This run uses the ASAP7 PDK with modified .lib files. The gates' delay, capacitance and power values were changed, so the results differ from those of the original ASAP7. The other PDK files (.lef, .gds, wire RC) are unchanged.

## config.mk

```make
export PLATFORM = asap7
export DESIGN_NAME = rotate_arbiter
export DESIGN_NICKNAME = d
export VERILOG_FILES = /design/src/rtl/rotate_arbiter.sv
export SDC_FILE = /design/constraint.sdc
export NUM_CORES = 1
export LEC_CHECK = 0
export ABC_AREA = 1
export BC_NLDM_LIB_FILES = /design/modified/asap7sc7p5t_AO_RVT_FF_nldm_211120.lib /design/modified/asap7sc7p5t_INVBUF_RVT_FF_nldm_220122.lib /design/modified/asap7sc7p5t_OA_RVT_FF_nldm_211120.lib /design/modified/asap7sc7p5t_SIMPLE_RVT_FF_nldm_211120.lib /design/modified/asap7sc7p5t_SEQ_RVT_FF_nldm_220123.lib
export BUFFER_PORTS_ARGS = -buffer_cell BUFx2_ASAP7_75t_R
export CAP_MARGIN = 0
export CORE_ASPECT_RATIO = 0.5
export CORE_MARGIN = 1
export CORE_UTILIZATION = 30
export CORNER = BC
export CTS_BUF_LIST = BUFx8_ASAP7_75t_R
export CTS_CLUSTER_SIZE = 12
export DETAILED_ROUTE_END_ITERATION = 10
export PLACE_DENSITY = 0.5
export SYNTH_ARGS = -nofsm -noshare
export SYNTH_HDL_FRONTEND = slang
export SYNTH_SLANG_ARGS = --single-unit
```

## constraint.sdc

```tcl
# times in ps, capacitances in fF
create_clock -name clk -period 260 [get_ports clk]
set_clock_uncertainty 10 [all_clocks]
set_input_delay 26 -clock clk [delete_from_list [all_inputs] [get_ports clk]]
set_output_delay 26 -clock clk [all_outputs]
set_load 5 [all_outputs]
```

## src/rtl/rotate_arbiter.sv

```systemverilog
// Two-requester round-robin front end sharing one 16-bit rotate-right unit.
// Latency: 1 cycle from accept to rsp_valid. Throughput is one result per cycle.
// Backpressure: both readys drop while the result register is full and rsp_ready is low.
module rotate_arbiter (
    input  logic        clk,
    input  logic        rst,
    input  logic        req0_valid,
    output logic        req0_ready,
    input  logic [15:0] req0_data,
    input  logic [3:0]  req0_amt,
    input  logic        req1_valid,
    output logic        req1_ready,
    input  logic [15:0] req1_data,
    input  logic [3:0]  req1_amt,
    output logic        rsp_valid,
    input  logic        rsp_ready,
    output logic [15:0] rsp_data,
    output logic        rsp_id
);

    typedef struct packed {
        logic        id;
        logic [15:0] data;
    } rsp_t;

    rsp_t        rsp_q;
    logic        rsp_vld_q;
    logic        last_grant;
    logic        slot_free;
    logic        grant0;
    logic        grant1;
    logic        accept0;
    logic        accept1;
    logic [15:0] sel_data;
    logic [3:0]  sel_amt;
    logic [31:0] rot_wide;

    // Tie goes to whoever did not win last; a lone requester always wins.
    always_comb begin
        slot_free = !rsp_vld_q || rsp_ready;
        grant0    = req0_valid && (!req1_valid || last_grant);
        grant1    = req1_valid && (!req0_valid || !last_grant);
    end

    assign req0_ready = grant0 && slot_free && !rst;
    assign req1_ready = grant1 && slot_free && !rst;
    assign accept0    = req0_valid && req0_ready;
    assign accept1    = req1_valid && req1_ready;

    // Only one grant can be live, so a single rotator serves both requesters.
    always_comb begin
        sel_data = grant1 ? req1_data : req0_data;
        sel_amt  = grant1 ? req1_amt  : req0_amt;
        rot_wide = {sel_data, sel_data} >> sel_amt;
    end

    always_ff @(posedge clk or posedge rst) begin
        if (rst) begin
            rsp_vld_q  <= 1'b0;
            rsp_q      <= '0;
            last_grant <= 1'b1;
        end else if (accept0 || accept1) begin
            rsp_vld_q  <= 1'b1;
            rsp_q.id   <= accept1;
            rsp_q.data <= rot_wide[15:0];
            last_grant <= accept1;
        end else if (rsp_ready) begin
            rsp_vld_q  <= 1'b0;
        end
    end

    assign rsp_valid = rsp_vld_q;
    assign rsp_data  = rsp_q.data;
    assign rsp_id    = rsp_q.id;

endmodule

```

## asap7_excerpts/config.mk

```make
# Excerpt of asap7/config.mk
# The design's config.mk overrides what is set with ?=.
export DONT_USE_CELLS          = *x1p*_ASAP7* *xp*_ASAP7*
export DONT_USE_CELLS          += SDF* ICG*
export IO_PLACER_H             ?= M4
export IO_PLACER_V             ?= M5
export MIN_ROUTING_LAYER       ?= M2
export MIN_CLK_ROUTING_LAYER   ?= M4
export MAX_ROUTING_LAYER       ?= M7
```

## asap7_excerpts/tech.lef

```lef
# Excerpt of asap7/lef/asap7_tech_1x_201209.lef
LAYER M2
  TYPE ROUTING ;
  DIRECTION HORIZONTAL ;
  WIDTH 0.018 ;
  PITCH 0.045 0.036 ;
END M2
LAYER M3
  TYPE ROUTING ;
  DIRECTION VERTICAL ;
  PITCH 0.036 ;
  WIDTH 0.018 ;
END M3
LAYER M4
  TYPE ROUTING ;
  DIRECTION HORIZONTAL ;
  PITCH 0.048 ;
  WIDTH 0.024 ;
END M4
LAYER M5
  TYPE ROUTING ;
  DIRECTION VERTICAL ;
  PITCH 0.048 ;
  WIDTH 0.024 ;
END M5
LAYER M6
  TYPE ROUTING ;
  DIRECTION HORIZONTAL ;
  PITCH 0.064 ;
  WIDTH 0.032 ;
END M6
LAYER M7
  TYPE ROUTING ;
  DIRECTION VERTICAL ;
  PITCH 0.064 ;
  WIDTH 0.032 ;
  TYPE ROUTING ;
  DIRECTION VERTICAL ;
END M7
# Excerpt of asap7/lef/asap7sc7p5t_28_R_1x_220121a.lef
SITE asap7sc7p5t
  CLASS CORE ;
  SIZE 0.054 BY 0.270 ;
END asap7sc7p5t
```

## asap7_excerpts/setRC.tcl

```tcl
# Excerpt of asap7/setRC.tcl
# Resistance in kohm and capacitance in fF, per um of wire. Final timing uses extracted values instead.
set_layer_rc -layer M2 -resistance 4.62311E-02 -capacitance 1.84542E-01
set_layer_rc -layer M3 -resistance 3.63251E-02 -capacitance 1.53955E-01
set_layer_rc -layer M4 -resistance 2.03083E-02 -capacitance 1.89434E-01
set_layer_rc -layer M5 -resistance 1.93005E-02 -capacitance 1.71593E-01
set_layer_rc -layer M6 -resistance 1.18619E-02 -capacitance 1.76146E-01
set_layer_rc -layer M7 -resistance 1.25311E-02 -capacitance 1.47030E-01
set_wire_rc -signal -resistance 3.23151E-02 -capacitance 1.73323E-01
set_wire_rc -clock -resistance 5.13971E-02 -capacitance 1.44549E-01
```

## asap7_excerpts/modified/cells.lib

```liberty
/* Modified .lib (not the original ASAP7 values) */
/* An excerpt, not the whole library; the values are the modified ones that the flow read. Cells:
   for some kinds of gate, the type with the most total area after synthesis of run 1. It also
   covers part of the worst setup path after synthesis of run 1. Delay tables are given for some
   arcs of that path, cut to the rows and columns near its slews and loads. Where several tables fit
   an arc's edges, the slowest sets its delay; tables that set no delay on this path are left out.
   Further tables are examples, with their first few index points only. Units and nominal
   conditions, the same in each file, are given once. Everything else is left out. */
/* /design/modified/asap7sc7p5t_AO_RVT_FF_nldm_211120.lib (modified) */
library (asap7sc7p5t_AO_RVT_FF_nldm_211120) {
  delay_model : table_lookup;
  capacitive_load_unit (1,ff);
  leakage_power_unit : "1pW";
  time_unit : "1ps";
  voltage_unit : "1V";
  nom_voltage : 0.77;
  lu_table_template (delay_template_7x7_x1) {
    variable_1 : input_net_transition;
    variable_2 : total_output_net_capacitance;
  }
  power_lut_template (power_template_7x7_x1) {
    variable_1 : input_transition_time;
    variable_2 : total_output_net_capacitance;
  }
  cell (AOI22x1_ASAP7_75t_R) {
    area : 0.1458;
    leakage_power () {
      value : 112.887;
    }
    pin (Y) {
      direction : output;
      function : "(!A1 * !B1) + (!A1 * !B2) + (!A2 * !B1) + (!A2 * !B2)";
      timing () {
        related_pin : "A2";
        timing_sense : negative_unate;
        timing_type : combinational;
        when : "(A1 * !B1 * B2)";
        cell_fall (delay_template_7x7_x1) {
          index_1 ("5, 10, 20, 40");
          index_2 ("0.72, 1.44, 2.88");
          values ( \
            "7.51156, 9.47063, 13.082", \
            "9.15121, 11.1633, 14.799", \
            "11.2866, 13.9755, 18.3707", \
            "14.013, 17.4896, 23.2919" \
          );
        }
      }
      internal_power () {
        related_pin : "B2";
        when : "(!A1 * !A2 * B1)";
        rise_power (power_template_7x7_x1) {
          index_1 ("5, 10, 20");
          index_2 ("0.72, 1.44, 2.88");
          values ( \
            "0.425395, 0.430799, 0.436209", \
            "0.416861, 0.422419, 0.428633", \
            "0.411336, 0.414144, 0.420945" \
          );
        }
      }
    }
    pin (A1) {
      direction : input;
      capacitance : 1.103;
      rise_capacitance : 1.103;
      fall_capacitance : 1.08737;
    }
    pin (A2) {
      direction : input;
      capacitance : 1.22816;
      rise_capacitance : 1.22816;
      fall_capacitance : 1.22777;
    }
    pin (B1) {
      direction : input;
      capacitance : 1.01493;
      rise_capacitance : 1.01426;
      fall_capacitance : 1.01493;
    }
    pin (B2) {
      direction : input;
      capacitance : 1.14868;
      rise_capacitance : 1.13523;
      fall_capacitance : 1.14868;
    }
  }
}
/* /design/modified/asap7sc7p5t_INVBUF_RVT_FF_nldm_220122.lib (modified) */
library (asap7sc7p5t_INVBUF_RVT_FF_nldm_211120) {
  lu_table_template (delay_template_7x7_x1) {
    variable_1 : input_net_transition;
    variable_2 : total_output_net_capacitance;
  }
  cell (BUFx12f_ASAP7_75t_R) {
    area : 0.26244;
    leakage_power () {
      value : 767.134;
    }
    pin (Y) {
      direction : output;
      function : "A";
      timing () {
        related_pin : "A";
        timing_sense : positive_unate;
        timing_type : combinational;
        cell_rise (delay_template_7x7_x1) {
          index_1 ("40, 80, 160");
          index_2 ("5.76, 11.52, 23.04");
          values ( \
            "26.288, 28.9018, 33.3955", \
            "32.309, 35.062, 39.6186", \
            "39.7874, 42.7888, 47.6075" \
          );
        }
      }
    }
    pin (A) {
      direction : input;
      capacitance : 1.89928;
      rise_capacitance : 1.89928;
      fall_capacitance : 1.89574;
    }
  }
  cell (INVx1_ASAP7_75t_R) {
    area : 0.04374;
    leakage_power () {
      value : 38.161;
    }
    pin (Y) {
      direction : output;
      function : "!A";
      timing () {
        related_pin : "A";
        timing_sense : negative_unate;
        timing_type : combinational;
        cell_rise (delay_template_7x7_x1) {
          index_1 ("5, 10, 20");
          index_2 ("0.72, 1.44, 2.88");
          values ( \
            "5.81731, 8.02926, 12.3606", \
            "7.47277, 9.91282, 14.2247", \
            "9.81556, 13.0567, 18.164" \
          );
        }
      }
    }
    pin (A) {
      direction : input;
      capacitance : 0.519624;
      rise_capacitance : 0.519595;
      fall_capacitance : 0.519624;
    }
  }
}
/* /design/modified/asap7sc7p5t_OA_RVT_FF_nldm_211120.lib (modified) */
library (asap7sc7p5t_OA_RVT_FF_nldm_211120) {
  lu_table_template (delay_template_7x7_x1) {
    variable_1 : input_net_transition;
    variable_2 : total_output_net_capacitance;
  }
  power_lut_template (power_template_7x7_x1) {
    variable_1 : input_transition_time;
    variable_2 : total_output_net_capacitance;
  }
  cell (OAI21x1_ASAP7_75t_R) {
    area : 0.11664;
    leakage_power () {
      value : 119.963;
    }
    pin (Y) {
      direction : output;
      function : "(!A1 * !A2) + (!B)";
      timing () {
        related_pin : "A2";
        timing_sense : negative_unate;
        timing_type : combinational;
        cell_rise (delay_template_7x7_x1) {
          index_1 ("5, 10, 20, 40");
          index_2 ("0.72, 1.44, 2.88");
          values ( \
            "8.23229, 10.2604, 14.2496", \
            "9.5007, 11.5576, 15.5645", \
            "11.4721, 13.8216, 18.1535", \
            "14.3312, 17.2003, 22.2194" \
          );
        }
      }
      internal_power () {
        related_pin : "B";
        when : "(!A1 * A2)";
        rise_power (power_template_7x7_x1) {
          index_1 ("5, 10, 20");
          index_2 ("0.72, 1.44");
          values ( \
            "0.493164, 0.5027", \
            "0.481739, 0.487494", \
            "0.481876, 0.486243" \
          );
        }
      }
    }
    pin (A1) {
      direction : input;
      capacitance : 1.05333;
      rise_capacitance : 1.05333;
      fall_capacitance : 1.04118;
    }
    pin (A2) {
      direction : input;
      capacitance : 0.917082;
      rise_capacitance : 0.915968;
      fall_capacitance : 0.917082;
    }
    pin (B) {
      direction : input;
      capacitance : 1.17206;
      rise_capacitance : 1.17153;
      fall_capacitance : 1.17206;
    }
  }
}
/* /design/modified/asap7sc7p5t_SIMPLE_RVT_FF_nldm_211120.lib (modified) */
library (asap7sc7p5t_SIMPLE_RVT_FF_nldm_250407) {
  lu_table_template (delay_template_7x7) {
    variable_1 : input_net_transition;
    variable_2 : total_output_net_capacitance;
  }
  cell (AND2x2_ASAP7_75t_R) {
    area : 0.08748;
    cell_leakage_power : 165.415;
    leakage_power () {
      value : 165.415;
    }
    pin (Y) {
      direction : output;
      function : "(A * B)";
      timing () {
        related_pin : "A";
        timing_sense : positive_unate;
        timing_type : combinational;
        cell_fall (delay_template_7x7) {
          index_1 ("20, 40, 80");
          index_2 ("1.44, 2.88");
          values ( \
            "22.9862, 25.6048", \
            "29.0947, 31.8288", \
            "37.7464, 40.7087" \
          );
        }
      }
    }
    pin (A) {
      direction : input;
      capacitance : 0.480698;
      rise_capacitance : 0.480698;
      fall_capacitance : 0.471101;
    }
    pin (B) {
      direction : input;
      capacitance : 0.490459;
      rise_capacitance : 0.489718;
      fall_capacitance : 0.490459;
    }
  }
  cell (NAND2x1_ASAP7_75t_R) {
    area : 0.08748;
    cell_leakage_power : 143.855;
    leakage_power () {
      value : 143.855;
    }
    pin (Y) {
      direction : output;
      function : "(!A) + (!B)";
      timing () {
        related_pin : "A";
        timing_sense : negative_unate;
        timing_type : combinational;
        cell_rise (delay_template_7x7) {
          index_1 ("5, 10");
          index_2 ("0.72, 1.44, 2.88");
          values ( \
            "11.9426, 15.0261, 21.0199", \
            "14.4667, 17.5686, 23.6033" \
          );
        }
      }
    }
    pin (A) {
      direction : input;
      capacitance : 1.12214;
      rise_capacitance : 1.12214;
      fall_capacitance : 1.08712;
    }
    pin (B) {
      direction : input;
      capacitance : 1.12377;
      rise_capacitance : 1.1221;
      fall_capacitance : 1.12377;
    }
  }
  cell (NOR2x1_ASAP7_75t_R) {
    area : 0.08748;
    cell_leakage_power : 66.9744;
    leakage_power () {
      value : 66.9744;
    }
    pin (Y) {
      direction : output;
      function : "(!A * !B)";
      timing () {
        related_pin : "A";
        timing_sense : negative_unate;
        timing_type : combinational;
        cell_rise (delay_template_7x7) {
          index_1 ("5, 10, 20");
          index_2 ("0.72, 1.44, 2.88");
          values ( \
            "8.9924, 11.496, 16.3928", \
            "10.6076, 13.1912, 18.1125", \
            "12.6886, 15.7689, 21.2372" \
          );
        }
      }
    }
    pin (A) {
      direction : input;
      capacitance : 0.980496;
      rise_capacitance : 0.947475;
      fall_capacitance : 0.980496;
    }
    pin (B) {
      direction : input;
      capacitance : 0.993771;
      rise_capacitance : 0.993771;
      fall_capacitance : 0.992007;
    }
  }
  cell (TIEHIx1_ASAP7_75t_R) {
    area : 0.04374;
    cell_leakage_power : 1.53078;
    leakage_power () {
      value : 1.53078;
    }
    pin (H) {
      direction : output;
      function : "1";
    }
  }
}
/* /design/modified/asap7sc7p5t_SEQ_RVT_FF_nldm_220123.lib (modified) */
library (asap7sc7p5t_SEQ_RVT_FF_nldm_220123) {
  lu_table_template (delay_template_7x7) {
    variable_1 : input_net_transition;
    variable_2 : total_output_net_capacitance;
  }
  power_lut_template (passive_power_template_7x1) {
    variable_1 : input_transition_time;
  }
  cell (DFFASRHQNx1_ASAP7_75t_R) {
    area : 0.37908;
    leakage_power () {
      value : 251.686;
    }
    pin (QN) {
      direction : output;
      function : "IQN";
      timing () {
        related_pin : "CLK";
        timing_sense : non_unate;
        timing_type : rising_edge;
        cell_fall (delay_template_7x7) {
          index_1 ("5, 10, 20");
          index_2 ("2.88, 5.76, 11.52");
          values ( \
            "50.0296, 60.3372, 76.9605", \
            "51.6751, 61.9796, 78.6023", \
            "54.676, 64.9811, 81.6009" \
          );
        }
      }
    }
    pin (CLK) {
      direction : input;
      capacitance : 0.467931;
      rise_capacitance : 0.467931;
      fall_capacitance : 0.467751;
      internal_power () {
        when : "(!D * !RESETN * !SETN * !QN)";
        rise_power (passive_power_template_7x1) {
          index_1 ("5, 10, 20");
          values ( \
            "0.3345, 0.32966, 0.324972" \
          );
        }
      }
    }
    pin (D) {
      direction : input;
      capacitance : 0.579789;
      rise_capacitance : 0.579789;
      fall_capacitance : 0.577075;
    }
    pin (RESETN) {
      direction : input;
      capacitance : 0.746705;
      rise_capacitance : 0.746705;
      fall_capacitance : 0.744282;
    }
    pin (SETN) {
      direction : input;
      capacitance : 1.08295;
      rise_capacitance : 1.08076;
      fall_capacitance : 1.08295;
    }
    ff (IQN,IQNN) {
      clear : "!SETN";
      clocked_on : "CLK";
      next_state : "!D";
      preset : "!RESETN";
    }
  }
}
```

(results with the modified .lib)
# Use of the excerpt's cells after synthesis of run 1
[synth_cell_usage]
columns = ["cell_type", "n", "area_um2"]
rows = [
  ["OAI21x1", 117, 13.647],
  ["DFFASRHQNx1", 19, 7.203],
  ["AOI22x1", 32, 4.666],
  ["INVx1", 58, 2.537],
  ["NAND2x1", 18, 1.575],
  ["NOR2x1", 18, 1.575],
  ["BUFx12f", 3, 0.787],
  ["AND2x2", 1, 0.087],
  ["TIEHIx1", 1, 0.044],
  ["other types (14)", 66, 7.363],
  ["all cells", 333, 39.483],
]

# Worst setup path after synthesis of run 1, arc by arc
# No wires, ideal clock.
[synth_path_start]
path_kind = "register -> register"
launch_clock_arrival_ps = 0.0
[synth_path_arcs]
columns = ["cell_type", "arc", "edge_in_out", "in_slew_ps", "load_fF", "arc_delay_ps"]
rows = [
  ["DFFASRHQNx1", "CLK to QN", "rise to fall", 0.0, 3.93, 52.1],
  ["AND2x2", "A to Y", "fall to fall", 34.0, 0.97, 26.4],
  ["BUFx6f", "A to Y", "fall to fall", 8.1, 10.06, 22.5],
  ["OAI21x1", "A1 to Y", "fall to rise", 16.4, 9.27, 35.7],
  ["BUFx12f", "A to Y", "rise to rise", 64.8, 12.28, 33.0],
  ["AOI22x1", "A2 to Y", "rise to fall", 16.9, 1.83, 14.2],
  ["OAI21x1", "A2 to Y", "fall to rise", 24.5, 2.25, 17.1],
  ["AOI21x1", "A1 to Y", "rise to fall", 24.5, 2.02, 16.8],
  ["OAI21x1", "A1 to Y", "fall to rise", 21.1, 1.17, 14.4],
  ["OAI21x1", "B to Y", "rise to fall", 17.4, 0.92, 10.5],
  ["OAI21x1", "A2 to Y", "fall to rise", 12.4, 0.58, 9.6],
]
[synth_capture]
t_arrival_ps = 252.3
t_required_ps = 233.3
path_slack_ps = -19.0

(results with the modified .lib)
==> results of run 1 <==
[logic make-up (layout without fill, tap and decap cells)]
logic type      Yosys count  after routing
buf+inv                  84            177
simple gates             42             42
compound gates          187            187
flops                    19             19
other cells               1             19
[through the flow]
| step | hold WS, ps | TNS (ps) | worst slack (ps) | util |
|---|---|---|---|---|
| after floorplan | 11.4 | -221 | -15.5 | - |
| after global placement | 29.1 | 0 | 4.23 | 0.377 |
| after detailed placement | 29.2 | 0 | 0.00128 | 0.377 |
| after CTS | 1.70 | 0 | 0.245 | 0.383 |
| after global routing | 2.86 | -136 | -10.4 | 0.396 |
| final | 0.799 | -1.29 | -0.694 | 0.396 |
[flip-flops by register name, indices dropped and copies added, names as in the netlist]
| name | count |
|---|---|
| rsp_valid | 1 |
| rsp_id | 1 |
| rsp_data | 16 |
| last_grant | 1 |
[repair_timing]
| action | CTS | global route |
|---|---|---|
| hold endpoints to repair | 8 | 0 |
| resized for setup | 1 | 7 |
| gates cloned | 0 | 3 |
| setup buffers | 0 | 10 |
| hold buffers | 3 | 0 |
| pin swaps | 1 | 25 |
| setup endpoints to repair | 8 | 18 |
[final cells by class]
type,instances,area (sq um),share of cell area
clock buffer,3,0.525,0.0105
clock inverter,1,0.0437,0.000874
inverter,62,2.90,0.0580
multi-input combinational,229,26.6,0.532
sequential,19,7.20,0.144
tap,58,1.69,0.0338
tie,19,0.831,0.0166
timing repair buffer,110,10.1,0.202
timing repair inverter,1,0.0875,0.00175
[layer usage]
| metal | track usage | share of wire |
|---|---|---|
| M3 | 0.0993 | 0.41 |
| M4 | 0.00796 | 0.053 |
| M6 | 0 | 0 |
| M5 | 0.0182 | 0.040 |
| M2 | 0.183 | 0.50 |
| M7 | 0 | 0 |
[layout by cell type, fill, tap and decap left out, types with 2 or more instances in the layout]
cell	n
BUFx8	3
AOI21x1	32
BUFx4f	2
OA21x2	2
AOI22x1	32
TIEHIx1	19
BUFx3	19
BUFx2	67
OAI21x1	117
INVx4	3
AO21x1	4
INVx1	59
DFFASRHQNx1	19
NOR2x2	4
BUFx6f	21
NOR2x1	17
NAND2x1	18
[critical path, cell delays in order (launching register included)]
cell and delay, ps:
DFFASRHQNx1 56, OAI21x1 24, BUFx3 25, NAND2x1 9, OA21x2 25, BUFx6f 28, OAI21x1 10, AOI21x1 16
OAI21x1 16, OAI21x1 12, OAI21x1 10
[power by group]
group	leakage, uW	internal [uW]	switching (uW)	total [uW]
clock	0.000690	41.4	34.1	75.6
sequential	0.00295	168	11.8	180
combinational	0.0312	207	386	593
[worst paths after layout]
path                            startpoint      endpoint  slack [ps]  cells past startpoint
worst min register to register   rsp_valid     rsp_valid          30                      1
max in group asynchronous              rst   rsp_data[1]         182                      4
worst max-delay path            last_grant  rsp_data[13]        -0.7                     10
worst min-delay path                   rst        rsp_id         0.8                      3
min in group clk                 rsp_ready     rsp_valid          11                      4
worst max register to register  last_grant  rsp_data[13]        -0.7                     10
==> flow_summary.ini, run 1 <==
[outcome]
run_status = finished, violations left
violations = setup timing

[layout]
areaGrowthSynthToFinish_pct = 26.7
diodes = 0
final_cell_area_sq_um = 50.0
drive_gt1_frac = 0.284
stdcell_count = 502
finish.net_count = 490
fill_cells = 716

[power_and_ir_drop]
leakagePower_uw = 0.0348
fin_total_pwr_uw = 849
vdd.ir_drop.worst_mv = 6.05
powerDensity_mw_per_mm2 = 17000

[timing]
rsz0062_at_grt = yes
fin_crit_ps = 261
tightest_slew_ps = 57.6
report.final.setup_viol = 3
hold_viol = 0
fin_crit_sh = 1.00
slew_violations = 0
fmax_mhz = 3840
slew_headroom = 0.820
setup_ws_ps = -0.694

[run]
cap_violations = 0

[drt]
num_vias = 3271
wl_m3_microns = 379
drtIter0Drc = 32
via_per_inst = 6.52
dr.pass1.iters = 2
drt-wirelength-per-cell_microns = 1.85
drc_errors = 0
postRouteAntennaNets = 0
dr_wl_m4_microns = 49
wl_microns = 928
wl_m2_microns = 461

[placed_design]
placed_area_sq_um = 47.6
routabilityCongestion = 0.575
dp_hpwl_microns = 816
port-buffer-count = 64
placedCellCount = 482

[global_route]
grt_usage = 0.0631
grt_pass1_vias = 3072
grt-ovfl-total = 0
grt_pass1_wl_microns = 1500
grt_max_degree = 17

[clocking]
cts_tree = done
cts.clk_slew.worst_paths_ps = 16
cts_buffers = 3
cts_sinks = 19
cts_root_buffer = BUFx8
clk-insertion-delay-late_ps = 47
cts_max_level = 1
clk_path_buf_depth = 2

[synthesis]
async_flop_share = 1.00
synth-simple-area-share = 0.101
synthAdderAreaFrac = 0
yosysUniqueCellTypes = 23
synth.most_common_cell = OAI21x1
yosysWarnings = 1
seq_area_frac_synth = 0.182
ys_top_cells_by_count = OAI21x1 (117), INVx1 (58), AOI21x1 (32), AOI22x1 (32), DFFASRHQNx1 (19)
synth_comb_area_leader = compound AO/OA/AOI/OAI gates
synth_ff_type = DFFASRHQNx1
synth_xor_area_frac = 0
synth_area_per_cell_sq_um = 0.119
synth_compound_area_frac = 0.572
synth_area_leader_cell = OAI21x1
synth_cells = 333
synth_top_area_frac = 0.346
synth_seq_cells = 19
synth_area_sq_um = 39.5
synth_area_leaders = OAI21x1 (35%), DFFASRHQNx1 (18%), AOI22x1 (12%)

[setup_path]
cp.arrival_ps = 282
end_kind = flip-flop
worstSetupPathType = reg2reg
start_kind = flip-flop
path_max_fanout = 6
cp.required_ps = 282

[floorplan]
start_util = 0.312
rows = 29
dieArea_sq_um = 184
die_w_microns = 18.2
core_sq_um = 126
die_h_microns = 10.1
top_level_ports = 65

[worst_hold_path]
hold_path.class = in2async
(Power assumes the default switching activity.)
==> run 2: changes to the inputs <==
PLACE_DENSITY = 0.49   (was 0.5)
clock period = 240 ps   (was 260 ps; I/O delays follow)
(results with the modified .lib)
==> run 2 against run 1 <==
The flow still finishes with violations (setup timing). Setup slack worse by 20 ps. Flip-flop and latch count stayed put. Sequential share of layout area hardly changed. Design area is 0.12% lower. Highest routed layer unchanged. Critical endpoint is now rsp_data[0]. Combinational power is 7.8% higher.
==> flow_summary.ini, run 2 (synthesis gave the netlist of run 1 again) <==
[drt]
wl_microns = 899
via_per_inst = 6.48
drt-wirelength-per-cell_microns = 1.79
postRouteAntennaNets = 0
drtIter0Drc = 33
dr.pass1.iters = 3
drc_errors = 0
num_vias = 3247

[global_route]
global_route.usage.m2 = 0.180
grt_usage = 0.0621
grt_pass1_vias = 3010
grt_most_used_layer = M2
use_m3 = 0.0974
grt_pass1_wl_microns = 1480
use_m4 = 0.00861
grt_max_degree = 22
grt-ovfl-total = 0

[placed_design]
placed_area_sq_um = 48.4
port-buffer-count = 64
routabilityCongestion = 0.559
placedCellCount = 489
dp_hpwl_microns = 816

[layout]
drive_gt1_frac = 0.282
areaGrowthSynthToFinish_pct = 26.5
final_cell_area_sq_um = 50.0
multi_input_area_sq_um = 26.6
stdcell_count = 501
largest_reg_flops = 16
regArea_sq_um = 7.20
final_cell_mix = OAI21x1 (117), BUFx2 (66), INVx1 (59), AOI22x1 (32), AOI21x1 (32)
fill_cells = 691
finish.net_count = 489
final_common_cell = OAI21x1
diodes = 0

[run]
cap_violations = 0

[setup_path]
start_kind = flip-flop
end_kind = flip-flop
crit_chain = BUFx3 -> NOR2x2 -> BUFx6f -> OAI21x1 -> AOI22x1 -> OAI21x1 -> AOI21x1 -> OAI21x1 -> OAI21x1 -> OAI21x1
r2r_slack_ps = -21
cp_slowest_cell = DFFASRHQNx1
cp.arrival_ps = 284
cp.required_ps = 263
path_common_cell = OAI21x1
slowest_delay_ps = 54
worstSetupPathType = reg2reg
path_max_fanout = 5

[power_and_ir_drop]
powerDensity_mw_per_mm2 = 18300
leakagePower_uw = 0.0351
fin_total_pwr_uw = 916
vdd.ir_drop.worst_mv = 6.14

[timing]
slew_violations = 0
setup_ws_ps = -20.5
fmax_mhz = 3840
fin_crit_sh = 1.09
tightest_slew_ps = 53.2
slew_headroom = 0.834
hold_slack_ps = 5.54
fin_crit_ps = 261
rsz0062_at_grt = yes
report.final.setup_viol = 18
final.setup.tns_ps = -299
hold_viol = 0

[outcome]
violations = setup timing
run_status = finished, violations left

[floorplan]
start_util = 0.312
die_h_microns = 10.1
die_w_microns = 18.2
rows = 29
core_sq_um = 126
dieArea_sq_um = 184
top_level_ports = 65

[clocking]
cts_buffers = 3
cts.clk_slew.worst_paths_ps = 16
clk_path_buf_depth = 2
cts_sinks = 19
cts_root_buffer = BUFx8
clk-insertion-delay-late_ps = 46
cts_tree = done
cts_max_level = 1

[worst_hold_path]
hold_path.class = in2async
## run 2: final timing paths
check	depth (start not counted)	start	end
setup / recovery	10	last_grant	rsp_data[0]
max in group asynchronous	5	rst	rsp_data[7]
hold reg to reg	1	rsp_valid	rsp_valid
setup reg to reg	10	last_grant	rsp_data[0]
hold / removal	4	rst	last_grant
min in group clk	4	rsp_ready	rsp_valid
## run 2: metal layers
| layer | share of wire | routed length [microns] | up-vias |
|---|---|---|---|
| M1 | - | - | 1334 |
| M2 | 0.50 | 453 | 1744 |
| M3 | 0.40 | 357 | 135 |
| M4 | 0.061 | 55 | 34 |
| M5 | 0.036 | 32 | 0 |
| M6 | 0 | 0 | 0 |
| M7 | 0 | 0 | - |
## run 2: worst max-delay path: cells and delay by family (launching register included)
kind                   cells  cell delay, ps
DFF                        1              54
and+or+nand+nor            1              15
buffers and inverters      2              51
AOI/OAI and AO/OA          7             113
## run 2: timing repair
action	4_1_cts	5_1_grt
pin swaps	21	75
cloned	0	1
hold buffers	4	0
resized for setup	5	3
endpoints found under the hold margin	2	0
setup endpoints to repair	20	18
setup buffers	3	0
## run 2: where the power goes
part,internal (uW),total (uW),switching [uW]
sequential,182,195,12.2
clock,44.9,82.4,37.5
combinational,222,639,416
total,450,916,466
## run 2: cell type report
| type | instances | share of cell area |
|---|---|---|
| sequential | 19 | 0.144 |
| tap | 58 | 0.0338 |
| tie | 19 | 0.0166 |
| clock buffer | 3 | 0.0105 |
| inverter | 62 | 0.0578 |
| clock inverter | 1 | 0.000875 |
| multi-input combinational | 229 | 0.533 |
| timing repair buffer | 110 | 0.203 |
## run 2: stage by stage
stage	worst slack, ps	utilization
floorplan	-35.4	-
global placement	-18.6	0.383
detailed placement	-23.2	0.383
CTS	-18.4	0.394
global route	-30.4	0.395
finish	-20.5	0.395
